## src/rtl/btn_debounce.sv

```systemverilog
// Push-button conditioner: 2-flop synchronizer, per-channel debounce FSM, level and strobes.
// Optional auto-repeat strobes are compiled in with `define BTN_AUTOREPEAT_EN.
module btn_debounce #(
  parameter int NUM_BTN         = 4,
  parameter int DEBOUNCE_CYCLES = 1000000,
  parameter int REPEAT_DELAY    = 25000000,
  parameter int REPEAT_RATE     = 5000000
) (
  input  logic               clk,
  input  logic               rst_n,
  input  logic [NUM_BTN-1:0] btn_raw,
  output logic [NUM_BTN-1:0] btn_level,
  output logic [NUM_BTN-1:0] btn_rise,
  output logic [NUM_BTN-1:0] btn_fall,
  output logic [NUM_BTN-1:0] btn_repeat
);

  localparam int CW = $clog2(DEBOUNCE_CYCLES);
  localparam logic [CW-1:0] CNT_LAST = CW'(DEBOUNCE_CYCLES - 1);

  typedef enum logic [1:0] {S_LO, S_PHI, S_HI, S_PLO} state_t;

  logic [NUM_BTN-1:0] sync1;
  logic [NUM_BTN-1:0] sync2;

  always_ff @(posedge clk or negedge rst_n) begin
    if (!rst_n) begin
      sync1 <= '0;
      sync2 <= '0;
    end else begin
      sync1 <= btn_raw;
      sync2 <= sync1;
    end
  end

  for (genvar i = 0; i < NUM_BTN; i++) begin : g_ch
    state_t        state;
    state_t        state_nxt;
    logic [CW-1:0] cnt;
    logic [CW-1:0] cnt_nxt;
    logic          level_q;
    logic          rise_q;
    logic          fall_q;
    logic          level_hi;

    always_ff @(posedge clk or negedge rst_n) begin
      if (!rst_n) begin
        state <= S_LO;
        cnt   <= '0;
      end else begin
        state <= state_nxt;
        cnt   <= cnt_nxt;
      end
    end

    // counter is cleared on every transition so it never wraps
    always_comb begin
      state_nxt = state;
      cnt_nxt   = cnt;
      case (state)
        S_LO: begin
          if (sync2[i]) begin
            state_nxt = S_PHI;
            cnt_nxt   = '0;
          end
        end
        S_PHI: begin
          if (!sync2[i]) begin
            state_nxt = S_LO;
            cnt_nxt   = '0;
          end else if (cnt == CNT_LAST) begin
            state_nxt = S_HI;
            cnt_nxt   = '0;
          end else begin
            cnt_nxt = cnt + 1'b1;
          end
        end
        S_HI: begin
          if (!sync2[i]) begin
            state_nxt = S_PLO;
            cnt_nxt   = '0;
          end
        end
        S_PLO: begin
          if (sync2[i]) begin
            state_nxt = S_HI;
            cnt_nxt   = '0;
          end else if (cnt == CNT_LAST) begin
            state_nxt = S_LO;
            cnt_nxt   = '0;
          end else begin
            cnt_nxt = cnt + 1'b1;
          end
        end
        default: begin
          state_nxt = S_LO;
          cnt_nxt   = '0;
        end
      endcase
    end

    assign level_hi = (state == S_HI) || (state == S_PLO);

    // strobes are edges of the registered level, so rise and fall are mutually exclusive
    always_ff @(posedge clk or negedge rst_n) begin
      if (!rst_n) begin
        level_q <= 1'b0;
        rise_q  <= 1'b0;
        fall_q  <= 1'b0;
      end else begin
        level_q <= level_hi;
        rise_q  <= level_hi & ~level_q;
        fall_q  <= ~level_hi & level_q;
      end
    end

    assign btn_level[i] = level_q;
    assign btn_rise[i]  = rise_q;
    assign btn_fall[i]  = fall_q;

`ifdef BTN_AUTOREPEAT_EN
    localparam int RMAX = (REPEAT_DELAY > REPEAT_RATE) ? REPEAT_DELAY : REPEAT_RATE;
    localparam int RW   = $clog2(RMAX + 1);
    logic [RW-1:0] rcnt;
    logic          rep_q;

    // down-counter frozen in S_PLO so a short release bounce resumes the cadence
    always_ff @(posedge clk or negedge rst_n) begin
      if (!rst_n) begin
        rcnt  <= '0;
        rep_q <= 1'b0;
      end else begin
        rep_q <= 1'b0;
        if (state == S_PHI && state_nxt == S_HI) begin
          rcnt <= RW'(REPEAT_DELAY);
        end else if (state == S_HI) begin
          if (rcnt == '0) begin
            rep_q <= 1'b1;
            rcnt  <= RW'(REPEAT_RATE - 1);
          end else begin
            rcnt <= rcnt - 1'b1;
          end
        end else if (state == S_LO) begin
          rcnt <= '0;
        end
      end
    end

    assign btn_repeat[i] = rep_q;
`else
    assign btn_repeat[i] = 1'b0;
`endif
  end

endmodule
```

## config.mk

```make
export PLATFORM = ihp-sg13g2
export DESIGN_NAME = btn_debounce
export DESIGN_NICKNAME = d
export VERILOG_FILES = /design/src/rtl/btn_debounce.sv
export SDC_FILE = /design/constraint.sdc
export NUM_CORES = 1
export LEC_CHECK = 0
export ABC_CLOCK_PERIOD_IN_PS = 1360
export BUFFER_PORTS_ARGS = -buffer_cell sg13g2_buf_2
export CORE_MARGIN = 25
export CORE_UTILIZATION = 54
export DETAILED_ROUTE_END_ITERATION = 7
export GPL_TIMING_DRIVEN = 0
export PLACE_DENSITY = 0.84
export SLEW_MARGIN = 20
export SYNTH_ARGS = -nofsm -noshare
export SYNTH_HDL_FRONTEND = slang
export SYNTH_SLANG_ARGS = --single-unit
```

## constraint.sdc

```tcl
create_clock -name clk -period 1.36 [get_ports clk]
set_clock_uncertainty 0.15 [all_clocks]
set_input_delay 0.272 -clock clk [delete_from_list [all_inputs] [get_ports clk]]
set_output_delay 0.272 -clock clk [all_outputs]
set_load 0.02 [all_outputs]
```

==> summary.md, run 1 <==
| Metric | Value |
|---|---|
| Die height | `190 um` |
| Number of global-route vias before repair | `5252` |
| Number of hold violations in the final report | `0` |
| Routed len/inst | `27.0 um` |
| Status | `complete, but fails checks` |
| Final WS setup | `-91.5 ps` |
| Post-route clock period utilization | `1.07` |
| N_diodes | `0` |
| Root buf cell | `buf_8` |
| Register area | `5350 sq um` |
| Failing checks | `fanout limit, setup timing` |
| CTS tree | `built` |
| Final core utilization | `0.684` |
| Core area | `18900 sq um` |
| Fin. max-slew vios | `0` |
| CP Data Arrival Time | `1480 ps` |
| Syn avg cell area | `16.0 sq um` |
| Post-detail-place hpwl | `13500 um` |
| Leakage | `488 nW` |
| First-pass GRT wire length | `33700 um` |
| Worst-path clk slew | `30 ps` |
| Wire length on Metal4 | `2040 um` |
| Clk sinks | `108` |
| Worst-path cell chain | `and4_1, buf_8, and3_2, nand4_1, buf_2, buf_8, a21oi_2, mux2_1` |
| WL Metal2 | `11600 um` |
| Mapped Area | `10600 sq um` |
| GRT Util Overall | `0.0777` |
| Layout area overhead | `22.7%` |
| 1st-pass router iterations | `5` |
| Max-fanout violation count | `1` |
| CP endpoint kind | `flip-flop` |
| YS warnings | `1` |
| CP Launch Type | `flip-flop` |
| Vias per Instance | `7.00` |
| Die width | `190 um` |
| GP Congestion | `0.493` |
| Fmax | `689 MHz` |
| Via Count | `5715` |
| Post-synthesis cell count | `661` |
| Worst hold margin | `40.6 ps` |
| Detail Route Antenna Nets | `0` |
| Final WL | `22000 um` |
| Tap Cells | `0` |
| Antenna violations before repair | `0` |
| # rows | `36` |
| Top delay family on crit path | `simple AND/OR/NAND/NOR gates` |
| H-tree depth | `4` |
| Multi-input gate area | `4480 sq um` |
| Tmin final | `1450 ps` |
| Crit-path most repeated cell | `buf_8` |
| VDD IR max | `0.0198 V` |
| DRC viols | `0` |
| Largest net degree at the start of global routing | `17` |
| MaxCap Viol Count | `0` |
| Fin nets | `821` |
| Most frequent cells in the layout | `buf_1 (120), dfrbpq_1 (75), o21ai_1 (71)` |
| Skew-Pair Late Insertion Delay | `300 ps` |
| Post-Place Setup Slack | `-280 ps` |
| Share of layout cells above drive strength 1 | `0.201` |
| CTS Buf Count | `17` |
| PD cells | `799 nW/um^2` |
| Grt ovf | `0` |
| RSZ-0062 raised after global routing | `yes` |
| Min-delay worst type | `reg2reg` |
| Port buffer count | `17` |
| CP peak stage delay | `200 ps` |
| Seq/Total Area, Yosys | `0.501` |
| Setup TNS Final | `-779 ps` |
| Starting Density | `0.558` |
| Setup violations, final | `17` |
| Fillers | `770` |
| Commonest non-fill, non-tap cell in the layout | `buf_1` |
| Slowest-stage cell, CP | `dfrbpq_2` |
| Num ports | `22` |
| Critical path class | `reg2reg` |
| Post-synthesis cell type count | `30` |
| Worst Path Max Fanout | `5` |
| Max-slew headroom | `0.896` |
| CP bufs+invs | `3` |
| Initial DRC Count | `546` |
| Worst Tran Pin Value | `262 ps` |
| Max clock buf depth | `2` |
| DIE AREA | `36000 sq um` |
| Critical Path RT | `1380 ps` |
| Yosys reg bits | `108` |
| Routed wl Metal3 | `8370 um` |
[per-layer routing]
layer / share of wire / global-route usage / vias to the layer above
Metal1: - / - / 2703
Metal2: 0.53 / 0.216 / 2648
Metal3: 0.38 / 0.104 / 361
Metal4: 0.093 / 0.00406 / 3
Metal5: 0.00018 / 0 / -
[report_power, final]
group | switching, mW | total [mW] | internal (mW)
Sequential | 0.198 | 5.08 | 4.88
Combinational | 1.50 | 2.59 | 1.09
Clock | 0.915 | 2.69 | 1.77
[Yosys cell counts]
library cell	n	area (sq um)
a21o_1	10	127
a21oi_1	32	290
a22oi_1	23	250
and2_1	13	118
and3_1	13	165
and4_1	17	247
buf_1	45	327
buf_2	19	172
buf_4	2	29.0
buf_8	8	189
dfrbpq_1	108	5290
inv_1	33	180
mux2_1	5	90.7
nand2_1	42	305
nand2b_1	8	72.6
nand3_1	63	572
nand3b_1	11	140
nand4_1	37	403
nor2_1	51	370
nor2b_1	13	118
nor3_1	7	63.5
nor3_2	2	32.7
nor4_1	9	98.0
nor4_2	2	43.5
o21ai_1	71	644
or2_1	2	18.1
or2_2	1	10.9
tielo	1	7.26
xnor2_1	6	87.1
xor2_1	7	102
[worst reg2reg max path, stage delays in order, from the launching register on]
cell,delay (ps)
dfrbpq_2,200
and4_1,180
buf_8,80
and3_2,140
nand4_1,120
buf_2,130
buf_8,80
a21oi_2,70
mux2_1,170
[kinds of logic (layout without fill, tap and decap cells)]
family / after synthesis / in the layout / synth area share
AOI/OAI and AO/OA: 136 / 136 / 0.124
and+or+nand+nor: 291 / 291 / 0.263
buffers and inverters: 107 / 260 / 0.0849
DFF: 108 / 108 / 0.501
muxes: 5 / 5 / 0.00859
xor gates and xnor gates: 13 / 13 / 0.0179
other: 1 / 4 / 0.000687
[final cells by class]
class,count,area share
timing repair buffer,155,0.124
buffer,51,0.0416
clock inverter,4,0.00168
multi-input combinational,445,0.346
clock buffer,17,0.0578
tie,4,0.00224
sequential,108,0.413
inverter,33,0.0139
[per-stage QoR]
stage | cells | total power, mW | cell area, sq um
floorplan | 664 | 6.46 | 10600
global placement | 681 | 6.97 | 10700
detailed placement | 727 | 7.22 | 11100
CTS | 785 | 10.1 | 12500
global route | 817 | 10.8 | 13000
finish | 817 | 10.4 | 13000
[final timing paths]
kind                           startpoint                to  slack, ps  cells past startpoint
setup / recovery           g_ch[2].cnt[2]  g_ch[2].state[1]        -90                      8
hold / removal                   sync1[2]          sync2[2]         40                      0
setup reg to reg           g_ch[2].cnt[2]  g_ch[2].state[1]        -90                      8
hold reg to reg                  sync1[2]          sync2[2]         40                      0
max in group asynchronous           rst_n    g_ch[3].fall_q        130                      5
min in group asynchronous           rst_n          sync1[2]        190                      2
[repair_timing]
item | CTS | global route
endpoints found under the setup margin | 72 | 78
endpoints found under the hold margin | 4 | 0
hold buffers | 4 | 0
pin swaps | 31 | 66
setup buffers | 46 | 46
resized for setup | 67 | 80
[sequential cells by signal, summed over array words and instances (netlist names)]
| name | flops |
|---|---|
| g_ch.state | 8 |
| g_ch.rise_q | 4 |
| g_ch.fall_q | 4 |
| g_ch.cnt | 80 |
| sync1 | 4 |
| sync2 | 4 |
| g_ch.level_q | 4 |
No activity file was read; power rests on OpenSTA's default activity.
==> run 2, diff against run 1 <==
--- a/config.mk
+++ b/config.mk
@@ -5,13 +5,14 @@
 export SDC_FILE = /design/constraint.sdc
 export NUM_CORES = 1
 export LEC_CHECK = 0
+export ABC_AREA = 1
 export ABC_CLOCK_PERIOD_IN_PS = 1360
-export BUFFER_PORTS_ARGS = -buffer_cell sg13g2_buf_2
+export BUFFER_PORTS_ARGS = -buffer_cell sg13g2_buf_4
 export CORE_MARGIN = 25
 export CORE_UTILIZATION = 54
 export DETAILED_ROUTE_END_ITERATION = 7
 export GPL_TIMING_DRIVEN = 0
-export PLACE_DENSITY = 0.84
+export PLACE_DENSITY = 0.85
 export SLEW_MARGIN = 20
 export SYNTH_ARGS = -nofsm -noshare
 export SYNTH_HDL_FRONTEND = slang
==> run 2 against run 1 <==
Net effect:
- critical path type unchanged
- register-to-register slack worse by 430 ps
- combinational power down 4%
- routed wire length down 6.6%
- the flow still finishes with violations (fanout limit, setup timing)
- core utilization up 3.3 points
==> summary.md, run 2 <==
| Metric | Value |
|---|---|
| CTS Buf Count | `17` |
| Number of global-route vias before repair | `4903` |
| MaxCap Viol Count | `0` |
| Most frequent cells in the layout | `buf_1 (147), dfrbpq_1 (94), inv_1 (71)` |
| Num ports | `22` |
| Commonest cells post-synth | `dfrbpq_1 (108), inv_1 (102), nand2_1 (67), nor2_1 (67), o21ai_1 (54)` |
| GP Congestion | `0.510` |
| Final WS setup | `-518 ps` |
| Worst Setup SP | `g_ch[2].cnt[1]` |
| CP peak stage delay | `200 ps` |
| PD cells | `767 nW/um^2` |
| Max clock buf depth | `2` |
| Post-detail-place hpwl | `11500 um` |
| Mapped Area | `9440 sq um` |
| Port buffer count | `17` |
| Fillers | `648` |
| Worst-path cell chain | `nand2_2, nor3_2, nand4_1, nor3_2, nand3_1, nor3_2, nand3_1, nor3_2, buf_2, nand4_1, nand2_1, nor2_2` |
| Post-synthesis cell count | `609` |
| Min-delay worst type | `reg2reg` |
| Post-route clock period utilization | `1.38` |
| Die width | `182 um` |
| Setup violations, final | `54` |
| Worst Tran Pin Value | `246 ps` |
| Root buf cell | `buf_4` |
| Final WL | `20600 um` |
| Largest net degree at the start of global routing | `17` |
| Status | `complete, but fails checks` |
| Setup TNS Final | `-13490 ps` |
| Starting Density | `0.558` |
| Seq/Total Area, Yosys | `0.561` |
| Count leader, synth | `dfrbpq_1` |
| Ys flop type | `dfrbpq_1` |
| Layout area overhead | `28.4%` |
| N_diodes | `0` |
| Fin. max-slew vios | `0` |
| Grt ovf | `0` |
| Worst-path clk slew | `40 ps` |
| Post-synthesis cell type count | `27` |
| Skew-Pair Late Insertion Delay | `340 ps` |
| Ranking of synthesized cells by area | `dfrbpq_1 (56%), inv_1 (5.9%), o21ai_1 (5.2%)` |
| Top cell type's share of synthesized area | `0.561` |
| Worst Path Max Fanout | `3` |
| Register area | `5320 sq um` |
| Syn avg cell area | `15.5 sq um` |
| Share of layout cells above drive strength 1 | `0.289` |
| Tmin final | `1880 ps` |
| DRC viols | `0` |
| Detail Route Antenna Nets | `0` |
| CP Data Arrival Time | `1960 ps` |
| Critical Path RT | `1440 ps` |
| CTS tree | `built` |
| Slowest-stage cell, CP | `dfrbpq_2` |
| Max-slew headroom | `0.902` |
| Largest area contributor in the netlist | `dfrbpq_1` |
| Commonest non-fill, non-tap cell in the layout | `buf_1` |
| GRT Metal4 Usage | `0.00938` |
| GRT Util Overall | `0.0804` |
| Core area | `16900 sq um` |
| Failing checks | `fanout limit, setup timing` |
| First-pass GRT wire length | `31600 um` |
| Tap Cells | `0` |
| Number of flip-flops in the largest register | `80` |
| CP Launch Type | `flip-flop` |
| Via Count | `5250` |
| Metal3 Use GR | `0.101` |
| VDD IR max | `0.0172 V` |
| Busiest grt layer | `Metal2` |
| Multi-input gate area | `3730 sq um` |
| Crit-path most repeated cell | `nor3_2` |
| Top reg by flops | `g_ch.cnt` |
| Initial DRC Count | `441` |
| CP bufs+invs | `1` |
| RSZ-0062 raised after global routing | `yes` |
| Setup slack, reg-to-reg | `-520 ps` |
| Clk sinks | `108` |
| Yosys reg bits | `108` |
| Hold Startpoint | `sync1[1]` |
| Metal2 global-route usage | `0.227` |
| H-tree depth | `4` |
| Final core utilization | `0.717` |
| CP endpoint kind | `flip-flop` |
| # rows | `34` |
| Fin nets | `820` |
| Number of hold violations in the final report | `0` |
| DIE AREA | `33200 sq um` |
| Antenna violations before repair | `0` |
| Routed len/inst | `24.9 um` |
| Top delay family on crit path | `simple AND/OR/NAND/NOR gates` |
| Largest regs | `g_ch.cnt: 80 flops, g_ch.state: 8 flops` |
| RR Startpoint | `g_ch[2].cnt[1]` |
| Die height | `182 um` |
| YS warnings | `1` |
| Leakage | `400 nW` |
| Power, Total | `9.29 mW` |
| 1st-pass router iterations | `5` |
| Critical path class | `reg2reg` |
| Vias per Instance | `6.36` |
| Max-fanout violation count | `1` |
| Fmax | `532 MHz` |
## run 2: cell type report
type | instances | area share
flip-flops and latches | 108 | 0.439
multi-input cells | 370 | 0.308
repair buffers | 183 | 0.142
inverters | 104 | 0.0529
clock buffers | 27 | 0.0383
plain buffers | 26 | 0.0163
tie cells | 4 | 0.00240
clock inverters | 4 | 0.00180
## run 2: logic make-up after synthesis
family / count (synthesis) / synth area share
buffers and inverters: 130 / 0.0808
flip-flops: 108 / 0.561
other: 1 / 0.000769
XOR/XNOR: 7 / 0.0108
AND/OR/NAND/NOR: 252 / 0.235
multiplexers: 4 / 0.00769
AO/OA/AOI/OAI: 107 / 0.104
## run 2: final timing paths
kind	cells past startpoint	end
worst max-delay path	12	g_ch[2].cnt[19]
worst min-delay path	0	sync2[1]
worst max register to register	12	g_ch[2].cnt[19]
worst min register to register	0	sync2[1]
max in group asynchronous	4	g_ch[2].cnt[19]
min in group asynchronous	3	g_ch[3].cnt[8]
## run 2: through the flow
step | setup WS [ps] | instances | instance area, sq um | hold slack, ps
3_5_place_dp | -689 | 660 | 9960 | 35.6
4_1_cts | -462 | 821 | 11700 | 46.2
5_1_grt | -606 | 826 | 12100 | 49.9
2_1_floorplan | -355 | 612 | 9490 | 33.6
6_report | -518 | 826 | 12100 | 45.3
3_3_place_gp | -564 | 629 | 9740 | 35.4
## run 2: what timing repair did
item	in CTS	in global routing
endpoints found under the hold margin	4	0
gates resized for setup	86	102
setup buffers	161	74
endpoints found under the setup margin	62	83
pin swaps	55	72
hold buffers	4	0
## run 2: per-layer routing
layer	vias to the layer above	routed length, um
Metal3	357	7350
Metal4	2	2110
Metal1	2467	-
Metal2	2424	11100
Metal5	-	1
## run 2: where the power goes
group	internal, mW	switching, mW
clock network	0.981	0.794
registers	4.89	0.149
logic	0.996	1.48
total	6.87	2.42
==> run 3, diff against run 2 <==
--- a/config.mk
+++ b/config.mk
@@ -6,13 +6,13 @@
 export NUM_CORES = 1
 export LEC_CHECK = 0
 export ABC_AREA = 1
-export ABC_CLOCK_PERIOD_IN_PS = 1360
+export ABC_CLOCK_PERIOD_IN_PS = 2200
 export BUFFER_PORTS_ARGS = -buffer_cell sg13g2_buf_4
 export CORE_MARGIN = 25
-export CORE_UTILIZATION = 54
+export CORE_UTILIZATION = 62
 export DETAILED_ROUTE_END_ITERATION = 7
 export GPL_TIMING_DRIVEN = 0
-export PLACE_DENSITY = 0.85
+export PLACE_DENSITY = 0.92
 export SLEW_MARGIN = 20
 export SYNTH_ARGS = -nofsm -noshare
 export SYNTH_HDL_FRONTEND = slang
==> constraint.sdc (replaced) <==
create_clock -name clk -period 2.2 [get_ports clk]
set_clock_uncertainty 0.15 [all_clocks]
set_input_delay 0.44 -clock clk [delete_from_list [all_inputs] [get_ports clk]]
set_output_delay 0.44 -clock clk [all_outputs]
set_load 0.02 [all_outputs]
==> run 3 against run 2 <==
Net effect:
- the flow finishes with violations (fanout limit)
- global-route usage is 0.94 points lower
- worst setup slack improved by 690 ps
- cell area is 14% lower
- fmax is 7.5% lower
- critical path depth unchanged
- worst hold slack better by 1.3 ps
- routed wire length decreased by 25%
- die area shrank 9.5%
- final cell count is 16% lower
- critical endpoint is now g_ch[1].cnt[19]
- largest cell class unchanged
- highest routed layer unchanged
==> summary.md, run 3 (synthesis gave the netlist of run 2 again) <==
| Metric | Value |
|---|---|
| Leakage | `334 nW` |
| # rows | `32` |
| RR Startpoint | `g_ch[1].cnt[1]` |
| Final WL | `15500 um` |
| Vias per Instance | `6.34` |
| Grt ovf | `0` |
| Worst-path clk slew | `40 ps` |
| Num ports | `22` |
| Post-detail-place hpwl | `11600 um` |
| Fmax | `493 MHz` |
| Max-slew headroom | `0.903` |
| Number of global-route vias before repair | `4255` |
| DIE AREA | `30100 sq um` |
| Commonest non-fill, non-tap cell in the layout | `dfrbpq_1` |
| GRT Util Overall | `0.0709` |
| Tmin final | `2030 ps` |
| CP Data Arrival Time | `2090 ps` |
| Psw | `1.27 mW` |
| # resized after CTS | `0` |
| Worst Path Max Fanout | `4` |
| Largest regs | `g_ch.cnt: 80 flops, g_ch.state: 8 flops` |
| Max-fanout violation count | `1` |
| DRC viols | `0` |
| Initial DRC Count | `390` |
| Comb power frac | `0.217` |
| Setup violations, final | `0` |
| Number of hold violations in the final report | `0` |
| PD cells | `500 nW/um^2` |
| Antenna violations before repair | `0` |
| CP Launch Type | `flip-flop` |
| CTS tree | `built` |
| Clock share of power | `0.191` |
| Setup slack, reg-to-reg | `170 ps` |
| Fillers | `650` |
| Die height | `173 um` |
| Setup TNS Final | `0 ps` |
| Tap Cells | `0` |
| Failing checks | `fanout limit` |
| Fin nets | `697` |
| Crit Reg-Reg Endpoint | `g_ch[1].cnt[19]` |
| Top reg by flops | `g_ch.cnt` |
| Layout area overhead | `11.0%` |
| Final WS setup | `170 ps` |
| Clk sinks | `108` |
| MaxCap Viol Count | `0` |
| Core area | `14900 sq um` |
| Pint | `3.96 mW` |
| N_diodes | `0` |
| Share of layout cells above drive strength 1 | `0.0938` |
| Reg2Reg Depth | `12` |
| Root buf cell | `buf_4` |
| Skew-Pair Late Insertion Delay | `340 ps` |
| Worst Tran Pin Value | `243 ps` |
| Most frequent cells in the layout | `dfrbpq_1 (108), inv_1 (106), nand2_1 (67), nor2_1 (67), buf_1 (62)` |
| Critical Path RT | `2260 ps` |
| CP Capture Point | `g_ch[1].cnt[19]` |
| Register area | `5290 sq um` |
| Post-Place Setup Slack | `129 ps` |
| Routed len/inst | `22.4 um` |
| H-tree depth | `4` |
| Die width | `173 um` |
| Status | `complete, but fails checks` |
| Switching share of power | `0.243` |
| Post-route clock period utilization | `0.923` |
| Port buffer count | `17` |
| Flop pwr share | `0.592` |
| Number of flip-flops in the largest register | `80` |
| Critical path class | `reg2reg` |
| VDD IR max | `0.00815 V` |
| CP endpoint kind | `flip-flop` |
| Max clock buf depth | `2` |
| CTS Buf Count | `17` |
| Fin. max-slew vios | `0` |
| Largest net degree at the start of global routing | `17` |
| Starting Density | `0.635` |
| Min-delay worst type | `reg2reg` |
| Worst Setup SP | `g_ch[1].cnt[1]` |
| Multi-input gate area | `3380 sq um` |
| First-pass GRT wire length | `25800 um` |
| Detail Route Antenna Nets | `0` |
| Via Count | `4394` |
| 1st-pass router iterations | `5` |
| GP Congestion | `0.495` |
run 3: cell count changes in the layout (fill, tap and decap cells not counted), sizes merged:
cell and delta:
buf -133
run 3: routing by layer:
metal	wire length [um]	part of all wire	global-route usage	up-vias
Metal1	-	-	-	2223
Metal2	8450	0.54	0.195	1989
Metal4	923	0.060	0.00117	4
Metal3	6130	0.40	0.0989	178
Metal5	9	0.00058	0	-
run 3: area by class of cell:
type / count / share of cell area
Clock buffer: 17 / 0.0374
Timing Repair Buffer: 60 / 0.0578
Clock inverter: 4 / 0.00208
Multi-Input combinational cell: 370 / 0.322
Sequential cell: 108 / 0.505
Inverter: 104 / 0.0547
Buffer: 26 / 0.0180
Tie cell: 4 / 0.00277
run 3: worst max-delay path: stages, from the launching register on:
cell,delay (ps)
dfrbpq_1,190
nand2_2,80
nor3_2,90
nand4_1,200
nor3_2,180
nand4_1,220
nor3_2,190
nand2_2,110
nor2_2,110
nand2b_2,70
nor3_1,150
nor2_1,70
nor2_1,80
run 3: timing repair:
item	in CTS	in global routing
hold buffers	0	4
endpoints found under the setup margin	0	12
endpoints found under the hold margin	0	4
setup buffers	0	9
run 3: power by group through the flow:
stage	Sequential (mW)	Clock, mW	Combinational [mW]
finish	3.10	0.999	1.13
global route	3.12	1.10	1.26
CTS	3.10	1.02	1.13
detailed placement	3.14	0	1.12
global placement	3.12	0	1.00
floorplan	3.10	0	0.700
run 3: per-stage QoR:
step                       util  hold slack, ps  instances  area [sq um]  power [mW]
final                     0.705            46.6        693         10500        5.24
after global routing      0.705            53.1        693         10500        5.48
after CTS                 0.695            20.8        680         10300        5.26
after detailed placement  0.668            38.7        659          9920        4.25
after global placement    0.653            36.3        629          9710        4.13
after floorplan               -            33.6        612          9460        3.80
run 3: worst min-delay path by stage:
| stage | slack, ps | start | cells past startpoint | endpoint |
|---|---|---|---|---|
| floorplan | 30 | sync1[0] | 0 | sync2[0] |
| global placement | 40 | sync1[3] | 0 | sync2[3] |
| detailed placement | 40 | sync1[1] | 0 | sync2[1] |
| CTS | 20 | btn_raw[2] | 1 | sync1[2] |
| global route | 50 | sync1[1] | 0 | sync2[1] |
| finish | 50 | sync1[1] | 0 | sync2[1] |
